==> config.mk <==
export PLATFORM = asap7
export DESIGN_NAME = nap_countdown_timer_flat
export DESIGN_NICKNAME = d
export VERILOG_FILES = /design/src/rtl/nap_countdown_timer_if.sv /design/src/rtl/nap_countdown_timer.sv /design/src/flat_wrapper.sv
export SDC_FILE = /design/constraint.sdc
export NUM_CORES = 1
export LEC_CHECK = 0
export BUFFER_PORTS_ARGS = -buffer_cell BUFx2_ASAP7_75t_R
export CAP_MARGIN = 20
export CORE_ASPECT_RATIO = 0.6
export CORE_MARGIN = 0.5
export CORE_UTILIZATION = 32
export CORNER = BC
export CTS_CLUSTER_SIZE = 12
export DETAILED_ROUTE_END_ITERATION = 16
export PLACE_DENSITY = 0.58
export SETUP_SLACK_MARGIN = 5.0
export SKIP_LAST_GASP = 1
export SLEW_MARGIN = 20
export SYNTH_ARGS = -nofsm -noshare
export SYNTH_HDL_FRONTEND = slang
export SYNTH_SLANG_ARGS = --single-unit
==> constraint.sdc <==
# times in ps, capacitances in fF
create_clock -name CLK -period 275 [get_ports CLK]
set_input_delay 55 -clock CLK [delete_from_list [all_inputs] [get_ports CLK]]
set_output_delay 55 -clock CLK [all_outputs]
set_load 1 [all_outputs]
==> src/rtl/nap_countdown_timer_if.sv <==
// Command and display bundle between a keypad/controller and nap_countdown_timer.
// Strobes (load, start_stop, clear) are one-cycle pulses with no backpressure; outputs are always valid.
interface nap_countdown_timer_if;
    logic [3:0] ten_in;
    logic [3:0] one_in;
    logic       load;
    logic       start_stop;
    logic       clear;
    logic [3:0] min_ten;
    logic [3:0] min_one;
    logic [3:0] sec_ten;
    logic [3:0] sec_one;
    logic       running;
    logic       done;
    logic       done_pulse;
    logic [2:0] state_dbg;

    modport master (
        output ten_in, one_in, load, start_stop, clear,
        input  min_ten, min_one, sec_ten, sec_one, running, done, done_pulse, state_dbg
    );

    modport slave (
        input  ten_in, one_in, load, start_stop, clear,
        output min_ten, min_one, sec_ten, sec_one, running, done, done_pulse, state_dbg
    );
endinterface

==> src/rtl/nap_countdown_timer.sv <==
// MM:SS countdown timer loaded from two BCD minute digits, ticking once per TICK_DIV clocks.
// Raises a level done flag and a one-cycle done_pulse when the count reaches 00:00.
module nap_countdown_timer #(
    parameter int TICK_DIV = 50000000
) (
    input  logic CLK,
    input  logic RST,
    nap_countdown_timer_if.slave bus
);
    localparam int PW = $clog2(TICK_DIV);
    localparam logic [PW-1:0] PRESC_LAST = PW'(TICK_DIV - 1);

    typedef enum logic [2:0] {
        IDLE   = 3'd0,
        LOADED = 3'd1,
        RUN    = 3'd2,
        PAUSE  = 3'd3,
        DONE   = 3'd4
    } state_t;

    state_t        state_q, state_n;
    logic [3:0]    mt_q, mo_q, st_q, so_q;
    logic [3:0]    mt_n, mo_n, st_n, so_n;
    logic [PW-1:0] presc_q, presc_n;
    logic          done_q, done_n;
    logic          pulse_q, pulse_n;

    function automatic logic [3:0] clamp9(input logic [3:0] d);
        return (d > 4'd9) ? 4'd9 : d;
    endfunction

    always_ff @(posedge CLK) begin
        if (RST) begin
            state_q <= IDLE;
            mt_q    <= 4'd0;
            mo_q    <= 4'd0;
            st_q    <= 4'd0;
            so_q    <= 4'd0;
            presc_q <= '0;
            done_q  <= 1'b0;
            pulse_q <= 1'b0;
        end else begin
            state_q <= state_n;
            mt_q    <= mt_n;
            mo_q    <= mo_n;
            st_q    <= st_n;
            so_q    <= so_n;
            presc_q <= presc_n;
            done_q  <= done_n;
            pulse_q <= pulse_n;
        end
    end

    always_comb begin
        state_n = state_q;
        mt_n    = mt_q;
        mo_n    = mo_q;
        st_n    = st_q;
        so_n    = so_q;
        presc_n = presc_q;
        done_n  = done_q;
        pulse_n = 1'b0;

        if (bus.clear) begin
            state_n = IDLE;
            mt_n    = 4'd0;
            mo_n    = 4'd0;
            st_n    = 4'd0;
            so_n    = 4'd0;
            presc_n = '0;
            done_n  = 1'b0;
        end else if (bus.load) begin
            state_n = LOADED;
            mt_n    = clamp9(bus.ten_in);
            mo_n    = clamp9(bus.one_in);
            st_n    = 4'd0;
            so_n    = 4'd0;
            presc_n = '0;
            done_n  = 1'b0;
        end else if (bus.start_stop) begin
            // A start_stop coinciding with a tick wins: the prescaler simply holds.
            case (state_q)
                LOADED:  if ({mt_q, mo_q, st_q, so_q} != 16'h0000) state_n = RUN;
                RUN:     state_n = PAUSE;
                PAUSE:   state_n = RUN;
                default: state_n = state_q;
            endcase
        end else if (state_q == RUN) begin
            if (presc_q == PRESC_LAST) begin
                presc_n = '0;
                if ({mt_q, mo_q, st_q, so_q} != 16'h0000) begin
                    if (so_q != 4'd0) begin
                        so_n = so_q - 4'd1;
                    end else begin
                        so_n = 4'd9;
                        if (st_q != 4'd0) begin
                            st_n = st_q - 4'd1;
                        end else begin
                            st_n = 4'd5;
                            if (mo_q != 4'd0) begin
                                mo_n = mo_q - 4'd1;
                            end else begin
                                mo_n = 4'd9;
                                mt_n = mt_q - 4'd1;
                            end
                        end
                    end
                end
                if ({mt_n, mo_n, st_n, so_n} == 16'h0000) begin
                    state_n = DONE;
                    done_n  = 1'b1;
                    pulse_n = 1'b1;
                end
            end else begin
                presc_n = presc_q + 1'b1;
            end
        end
    end

    assign bus.min_ten    = mt_q;
    assign bus.min_one    = mo_q;
    assign bus.sec_ten    = st_q;
    assign bus.sec_one    = so_q;
    assign bus.running    = (state_q == RUN);
    assign bus.done       = done_q;
    assign bus.done_pulse = pulse_q;
    assign bus.state_dbg  = state_q;
endmodule
==> src/flat_wrapper.sv <==
// flat-port wrapper written by rule: the top's interface ports become plain ports
module nap_countdown_timer_flat 
#(
    parameter int TICK_DIV = 50000000
)
  (CLK, RST, bus_ten_in, bus_one_in, bus_load, bus_start_stop, bus_clear, bus_min_ten, bus_min_one, bus_sec_ten, bus_sec_one, bus_running, bus_done, bus_done_pulse, bus_state_dbg);
  nap_countdown_timer_if bus_i ();
  input  logic CLK;
  input  logic RST;
  input wire logic [$bits(bus_i.ten_in)-1:0] bus_ten_in;
  input wire logic [$bits(bus_i.one_in)-1:0] bus_one_in;
  input wire logic [$bits(bus_i.load)-1:0] bus_load;
  input wire logic [$bits(bus_i.start_stop)-1:0] bus_start_stop;
  input wire logic [$bits(bus_i.clear)-1:0] bus_clear;
  output wire logic [$bits(bus_i.min_ten)-1:0] bus_min_ten;
  output wire logic [$bits(bus_i.min_one)-1:0] bus_min_one;
  output wire logic [$bits(bus_i.sec_ten)-1:0] bus_sec_ten;
  output wire logic [$bits(bus_i.sec_one)-1:0] bus_sec_one;
  output wire logic [$bits(bus_i.running)-1:0] bus_running;
  output wire logic [$bits(bus_i.done)-1:0] bus_done;
  output wire logic [$bits(bus_i.done_pulse)-1:0] bus_done_pulse;
  output wire logic [$bits(bus_i.state_dbg)-1:0] bus_state_dbg;
  assign bus_i.ten_in = bus_ten_in;
  assign bus_i.one_in = bus_one_in;
  assign bus_i.load = bus_load;
  assign bus_i.start_stop = bus_start_stop;
  assign bus_i.clear = bus_clear;
  assign bus_min_ten = bus_i.min_ten;
  assign bus_min_one = bus_i.min_one;
  assign bus_sec_ten = bus_i.sec_ten;
  assign bus_sec_one = bus_i.sec_one;
  assign bus_running = bus_i.running;
  assign bus_done = bus_i.done;
  assign bus_done_pulse = bus_i.done_pulse;
  assign bus_state_dbg = bus_i.state_dbg;
  nap_countdown_timer #(.TICK_DIV(TICK_DIV)) u_core (.CLK(CLK), .RST(RST), .bus(bus_i));
endmodule
**Word level (Yosys, flattened, before mapping)**

Cells that the tools add are included.
Widths: inputs -> output; s select.

- Add/subtract/negate cells: 5
- $mul: 0
- Divide/modulo/power cells: 0
- $lt $le $gt $ge: 2
- Equality and inequality tests: 7
- Shift operators: 0
- Multiplexer cells: 52
- Bitwise gates (word level): 3
- Reduce and logical (&&, ||, !) cells: 24

Operators with widths:

| kind | number |
|---|---|
| $mux 4 | 43 |
| $add 26x1->26 const B | 1 |
| $eq 26x26->1 const B | 1 |
| $mux 26 | 1 |
| $logic_not 16->1 | 1 |
| $reduce_bool 16->1 | 1 |
| $reduce_bool 4->1 | 4 |
| $sub 4x1->4 const B | 4 |
| $mux 3 | 5 |
| $reduce_bool 3->1 | 4 |
| $reduce_and 5->1 | 2 |
| $reduce_bool 2->1 | 5 |
| $pmux 3 s3 | 1 |
| $gt 4x4->1 const B | 2 |
| $eq 3x2->1 const B | 2 |
| $reduce_and 3->1 | 2 |
| $reduce_or 6->1 | 1 |
| $ne 4x3->1 const B | 1 |
| $reduce_and 4->1 | 1 |
| $eq 3x1->1 const B | 1 |
| $ne 3x2->1 const B | 1 |
| $not 1->1 | 3 |
| $reduce_or 3->1 | 1 |
| $mux 1 | 2 |
| 3 further kinds | 3 |

- Flip-flop bits (word level): 47
- Bits in latches: 0
- Memory bits (writable): 0
- Memory bits (read-only): 0
- Input bits: 13
- Output and inout bits: 22
- Logic and storage cells: 102
- Memories: 0

**Depth between registers and ports, before layout**

Gate-level depths: netlist of the first run.

- Depth after elaboration: 16
- Depth in mapped cells: 9
- Depth with buffers taken out: 6

**Worst setup path before layout of the first run**

OpenSTA, ideal clock, no wires.

- Path kind: in2reg
- Start point: input port bus_start_stop
- End point: register u_core.presc_q[17]
- Library setup time: 15.2 ps
- Arrival: 224.4 ps
- Data required time: 259.8 ps
- Setup slack: 35.4 ps
- Stages: 7
- Buffers on the path: 2
- Path through: OR5x1 -> BUFx3 -> OR5x1 -> BUFx6f -> OR5x1 -> OAI21x1 -> AND3x2

- Word-level cells in the longest chain between the ends: 2

Ends and longest elaborated chain:

| element | line | text |
|---|---|---|
| from (decl) | flat_wrapper.sv:13 | `input wire logic [$bits(bus_i.start_stop)-1:0] bus_start_stop;` |
| $not 1->1 (no source line) | -- |  |
| $reduce_and 2->1 (no source line) | -- |  |
| to (signal assigned) | nap_countdown_timer.sv:48 | `presc_q <= presc_n;` |
| to (decl) | nap_countdown_timer.sv:24 | `logic [PW-1:0] presc_q, presc_n;` |

No other way between the ends.
A chain may end at the register's enable or synchronous reset.

**Worst setup path in the final report of the first run**

- Start point: register u_core.state_q[2] (netlist: u_core.bus.state_dbg[2])
- End point: register u_core.presc_q[17]

- Word-level cells in the longest chain between the ends: 2

Ends and longest elaborated chain:

| element | line | text |
|---|---|---|
| from (decl) | nap_countdown_timer.sv:21 | `state_t state_q, state_n;` |
| from (signal assigned) | nap_countdown_timer.sv:43 | `state_q <= state_n;` |
| $eq 3x2->1 | nap_countdown_timer.sv:88 | `end else if (state_q == RUN) begin` |
| $reduce_and 2->1 (no source line) | -- |  |

No other way between the ends.

==> impl_metrics.tcl, run 1 <==
set metrics [dict create \
    cts_buffer_depth 2 \
    crit_fanout 10 \
    numCtsBuffers 5 \
    reg2reg_to "u_core.presc_q[17]$_SDFFE_PP0P_" \
    globalRouteOverflowTotal 0 \
    port-buffer-count 34 \
    switching_power_mw 0.133 \
    vias 3211 \
    clkSinkCount 47 \
    maxCapViolations 0 \
    synth_top_area_share_pct 33.4 \
    cpMostUsedCell "OR5x1" \
    cp_slowest_cell "OR5x1" \
    tightest_slew_ps 59.1 \
    ir_worst_vdd_mv 3.68 \
    p_comb_share_pct 11.9 \
    synthesis.nets 339 \
    clockPowerShare_pct 43.8 \
    maxSlewHeadroom_pct 81.5 \
    min_delay_path_depth 3 \
    dieWidth_um 15.6 \
    netlist_top_cells_count "DFFHQNx1 (47), INVx1 (30), AND3x1 (28)" \
    intPower_mw 0.456 \
    fill_cells 600 \
    finalCritPeriodShare_pct 88.4 \
    synth.distinct_cells 39 \
    grt_pass1_vias 2820 \
    synth_seq_area_share_pct 33.4 \
    finalHoldViolations 0 \
    cts_tree "built" \
    fin_crit_ps 243 \
    via_per_inst 7.45 \
    ys.warnings.count 1 \
    h-tree-depth 2 \
    hold_end "u_core.bus.state_dbg[0]$_SDFFE_PP0P_" \
    min_from "RST" \
    track_usage_pct 7.32 \
    multi_input_area_um2 24.7 \
    clk_pin_slew_ps 23 \
    worstSetupEndpointType "register" \
    start_kind "register" \
    hold-worst-slack_ps 29.2 \
    route.final.wire_length_um 900 \
    r2r_slack_ps 32 \
    p_per_area_mw_per_mm2 12600 \
    clock_skew_ps 3.97 \
    drc 0 \
    drive_above_1_share_pct 36.2 \
    clk_latency_ps 45 \
    synth_top_area_cell "DFFHQNx1" \
    ios 35 \
    fmax_mhz 4110 \
    first_iter_violations 51 \
    layout.nets 379 \
    ys_async_sr_fraction_pct 0 \
    fp.coreArea_um2 126 \
    grt_pass1_wl_mm 1.43 \
    grt_start_max_net_pins 18 \
    status "complete, no violations" \
    syn2layout_area_growth_pct 14.3 \
    synthTopCellsByArea "DFFHQNx1 (33%), AND3x1 (6.0%), OA21x2 (4.5%)" \
    synth_most_common_cell "DFFHQNx1" \
    reg2regPathDepth 6 \
    ant_nets 0 \
    crit_required_ps 312 \
    wl_per_cell_um 2.09 \
    finalSetupViolCount 0 \
    start_util_pct 32.6 \
    firstDrtPassIters 3 \
    crit_arrival_ps 280 \
    finalMaxSlewViolations 0 \
    hpwl_um 687 \
    seqPwrFrac_pct 44.3 \
    switching_share_pct 22.6 \
    critPathMaxStageDelay_ps 55 \
    netlist_area_um2 41.1 \
    postCtsSetupRepairBufs 0 \
    synth-seq-cells 47 \
    crit_type "reg2reg" \
    hold_buffers 0 \
    worstPathCellList "INVx4 > OR5x1 > OR5x1 > OR5x1 > OAI21x1 > AND3x2" \
    diodes 0 \
    cts-root-buf "BUFx4" \
    hold_path.class "in2reg" \
    synth_area_per_cell_um2 0.126 \
    setup_tns_ps 0 \
    synth_top_flop_cell "DFFHQNx1" \
    rsz0062_at_grt "no" \
    die_h_um 9.77 \
    std_cell_rows 32 \
    ctsResizeCount 0 \
    die_area_um2 153 \
    r2r_start "u_core.bus.state_dbg[2]$_SDFFE_PP0P_" \
    p_leak_nw 31.6 \
    gp_congestion 0.579 \
    regArea_um2 13.7 \
    synthCells 326 \
]
==> cells in the final DEF, fill, tap and decap left out, types with 5 or more instances in the layout <==
master | netlist | routed
DFFHQNx1 | 47 | 47
BUFx2 | 5 | 34
INVx1 | 30 | 30
AND3x1 | 28 | 28
OR3x1 | 20 | 20
NAND2x1 | 19 | 19
OA21x2 | 18 | 18
AND2x2 | 18 | 18
OR4x1 | 14 | 14
AND4x1 | 14 | 14
BUFx3 | 8 | 13
OR5x1 | 11 | 11
NOR2x1 | 11 | 11
OAI21x1 | 11 | 11
AO21x1 | 10 | 10
OR2x2 | 8 | 8
XOR2x2 | 8 | 8
OA211x2 | 7 | 7
AOI21x1 | 5 | 5
BUFx4 | 0 | 5
==> cell type report <==
cell class              instances  share of cell area [%]
multi-input cells             233                    52.6
inverters                      32                    3.11
clock buffers                   8                    3.45
well taps                      64                    3.98
repair buffers                 47                    7.70
flip-flops and latches         47                    29.2
==> flip-flops by register name, indices dropped and copies added, names as in the netlist <==
name,count
u_core.bus.sec_ten,4
u_core.bus.min_ten,4
u_core.bus.done_pulse,1
u_core.bus.min_one,4
u_core.presc_q,26
u_core.bus.done,1
u_core.bus.sec_one,4
u_core.bus.state_dbg,3
==> power groups by stage <==
stage	Sequential, mW	Combinational (mW)	Clock (mW)
after floorplan	0.271	0.0558	0
after global placement	0.271	0.0695	0
after detailed placement	0.271	0.0696	0
after CTS	0.261	0.0698	0.260
after global routing	0.261	0.0730	0.267
final	0.261	0.0701	0.258
==> critical path, delay by kind of cell (launching register included) <==
kind | cells | cell delay [ps]
and+or+nand+nor | 4 | 162
buffers and inverters | 1 | 8
AOI/OAI and AO/OA | 1 | 11
DFF | 1 | 51
==> per-stage QoR <==
| step | utilization (%) | power (mW) | cells | cell area, um^2 | setup WS [ps] |
|---|---|---|---|---|---|
| 5_1_grt | 37.3 | 0.601 | 431 | 46.9 | 25.6 |
| 3_5_place_dp | 36.0 | 0.341 | 423 | 45.3 | 15.9 |
| 3_3_place_gp | 36.0 | 0.341 | 423 | 45.3 | 18.5 |
| 2_1_floorplan | - | 0.327 | 326 | 41.1 | 35.4 |
| 6_report | 37.3 | 0.589 | 431 | 46.9 | 31.9 |
| 4_1_cts | 37.3 | 0.591 | 431 | 46.9 | 33.9 |
==> worst max path at each step <==
stage / cells after the start / from / slack (ps) / end
floorplan: 7 / bus_start_stop / 35 / u_core.presc_q[17]$_SDFFE_PP0P_
global placement: 6 / bus_start_stop / 18 / u_core.presc_q[14]$_SDFFE_PP0P_
detailed placement: 6 / bus_start_stop / 16 / u_core.presc_q[17]$_SDFFE_PP0P_
CTS: 6 / u_core.bus.state_dbg[2]$_SDFFE_PP0P_ / 34 / u_core.presc_q[17]$_SDFFE_PP0P_
global route: 6 / u_core.bus.state_dbg[2]$_SDFFE_PP0P_ / 26 / u_core.presc_q[17]$_SDFFE_PP0P_
finish: 6 / u_core.bus.state_dbg[2]$_SDFFE_PP0P_ / 32 / u_core.presc_q[17]$_SDFFE_PP0P_
==> cell families (layout without fill, tap and decap cells) <==
kind of cell / count (synthesis) / after routing / synth area share (%)
compound gates: 62 / 62 / 18.0
xor+xnor: 11 / 11 / 4.33
buf+inv: 46 / 87 / 6.50
flops: 47 / 47 / 33.4
simple gates: 160 / 160 / 37.7
==> routing by layer <==
metal  vias up  track usage [%]  wire length, um
M5           0             1.36               13
M4          21             2.68              103
M3         196             9.98              321
M1        1253                -                -
M7           -                0                0
M2        1741             22.3              462
M6           0                0                0
(Power assumes the default switching activity.)
==> run 2: changes to the inputs <==
- REMOVE_ABC_BUFFERS: not set -> 1
==> run 2 against run 1 <==
  * Largest power group unchanged
  * Critical path type unchanged
  * Critical endpoint is now u_core.presc_q[20]$_SDFFE_PP0P_
  * Sequential share of layout area up 0.16 points
  * Global-route usage fell by 0.17 points
  * Clock power shrank 23%
  * Highest routed layer unchanged
  * Clock-buffer cell count unchanged
  * Die area unchanged
  * Design area shrank 0.56%
==> impl_metrics.tcl, run 2 (synthesis results as in run 1) <==
set metrics [dict create \
    status "complete, no violations" \
    finalCritPeriodShare_pct 88.9 \
    fp.coreArea_um2 126 \
    clkSinkCount 47 \
    postCtsSetupRepairBufs 0 \
    globalRouteOverflowTotal 0 \
    cts_buffer_depth 2 \
    cpMostUsedCell "OR5x1" \
    crit_buf_inv 1 \
    grt_pass1_wl_mm 1.40 \
    die_area_um2 153 \
    critPathMaxStageDelay_ps 56 \
    ant_nets 0 \
    gp_congestion 0.557 \
    clockPowerShare_pct 37.5 \
    fill_cells 577 \
    finalWorstSetupSlack_ps 30.6 \
    p_per_area_mw_per_mm2 11400 \
    rsz0062_at_grt "no" \
    mostFrequentLayoutCells "DFFHQNx1 (47), BUFx2 (34), INVx1 (30), AND3x1 (28), OR3x1 (20)" \
    worstSetupEndpointType "register" \
    wl_per_cell_um 2.03 \
    crit_family "simple AND/OR/NAND/NOR gates" \
    diodes 0 \
    fin_crit_ps 244 \
    track_usage_pct 7.15 \
    clk_latency_ps 44 \
    cp_slowest_cell "OR5x1" \
    cts_tree "built" \
    seqPwrFrac_pct 49.0 \
    clk_pin_slew_ps 21 \
    maxSlewHeadroom_pct 82.4 \
    cts-root-buf "BUFx4" \
    numCtsBuffers 5 \
    crit_arrival_ps 280 \
    use_m3_pct 10.2 \
    ios 35 \
    clock_skew_ps 2.87 \
    h-tree-depth 2 \
    grt_start_max_net_pins 18 \
    die_h_um 9.77 \
    grt_pass1_vias 2819 \
    grt.busiest_layer "M2" \
    layout_commonest_cell "DFFHQNx1" \
    route.final.wire_length_um 877 \
    p_leak_nw 31.3 \
    intPower_mw 0.402 \
    first_iter_violations 65 \
    via_per_inst 7.54 \
    port-buffer-count 34 \
    tightest_slew_ps 56.2 \
    hold_path.class "in2reg" \
    setup_tns_ps 0 \
    layout.nets 381 \
    std_cell_rows 32 \
    dp_slack_ps 16.5 \
    start_util_pct 32.6 \
    crit_fanout 10 \
    maxCapViolations 0 \
    switching_share_pct 24.4 \
    finalHoldViolations 0 \
    grtUsagem2_pct 21.1 \
    ir_worst_vdd_mv 3.47 \
    p_comb_share_pct 13.5 \
    use_m4_pct 2.81 \
    crit_type "reg2reg" \
    drive_above_1_share_pct 36.6 \
    dieWidth_um 15.6 \
    firstDrtPassIters 2 \
    crit_required_ps 311 \
    worstPathCellList "INVx4 > OR5x1 > OR5x1 > OR4x2 > XOR2x2 > AND2x2" \
    largest_register_ff_count 26 \
    switching_power_mw 0.130 \
    finalMaxSlewViolations 0 \
    hold_buffers 0 \
    syn2layout_area_growth_pct 13.7 \
    ctsResizeCount 0 \
    start_kind "register" \
    fmax_mhz 4090 \
    vias 3265 \
    drc 0 \
    hpwl_um 670 \
    finalSetupViolCount 0 \
    top_register "u_core.presc_q" \
]
-- run 2: changes by cell type in the layout (fill, tap and decap cells not counted) --
cell / change
BUFx12: -1
BUFx24: -1
BUFx3: +2
BUFx4f: +2
-- run 2: worst register-to-register path, stage delays in order, from the launching register on --
cell,delay [ps]
DFFHQNx1,52
INVx4,10
OR5x1,40
OR5x1,57
OR4x2,40
XOR2x2,25
AND2x2,14
-- run 2: final cells by class --
type | count | area (um^2) | share of cell area [%]
Timing Repair Buffer | 49 | 3.79 | 8.12
Clock buffer | 8 | 1.18 | 2.53
Sequential cell | 47 | 13.7 | 29.4
Tap cell | 64 | 1.87 | 4.00
Inverter | 32 | 1.46 | 3.12
Multi-Input combinational cell | 233 | 24.7 | 52.9
-- run 2: power groups by stage --
| stage | logic (mW) | clock network, mW | registers, mW |
|---|---|---|---|
| floorplan | 0.0542 | 0 | 0.271 |
| global placement | 0.0712 | 0 | 0.271 |
| detailed placement | 0.0712 | 0 | 0.271 |
| CTS | 0.0714 | 0.201 | 0.260 |
| global route | 0.0748 | 0.209 | 0.260 |
| finish | 0.0716 | 0.199 | 0.260 |
-- run 2: layer usage --
| layer | vias up | routed length, um |
|---|---|---|
| M5 | 0 | 13 |
| M2 | 1791 | 451 |
| M4 | 24 | 85 |
| M3 | 195 | 327 |
| M6 | 0 | 0 |
| M7 | - | 0 |
| M1 | 1255 | - |
-- run 2: path summary, 6_finish.rpt --
path | endpoint | startpoint | slack (ps) | cells after the start
max reg2reg | u_core.presc_q[20]$_SDFFE_PP0P_ | u_core.bus.state_dbg[2]$_SDFFE_PP0P_ | 31 | 6
min reg2reg | u_core.presc_q[5]$_SDFFE_PP0P_ | u_core.presc_q[5]$_SDFFE_PP0P_ | 46 | 2
max | u_core.presc_q[20]$_SDFFE_PP0P_ | u_core.bus.state_dbg[2]$_SDFFE_PP0P_ | 31 | 6
min | u_core.bus.state_dbg[0]$_SDFFE_PP0P_ | bus_clear | 29 | 3
-- run 2: per-stage QoR --
step / cell area [um^2] / hold slack (ps) / utilization (%) / power (mW) / cells
3_5_place_dp: 45.5 / 45.1 / 36.1 / 0.342 / 425
6_report: 46.7 / 29.5 / 37.1 / 0.531 / 433
2_1_floorplan: 39.8 / 43.9 / - / 0.325 / 312
3_3_place_gp: 45.5 / 45.4 / 36.1 / 0.342 / 425
4_1_cts: 46.7 / 28.1 / 37.1 / 0.533 / 433
5_1_grt: 46.7 / 28.7 / 37.1 / 0.544 / 433
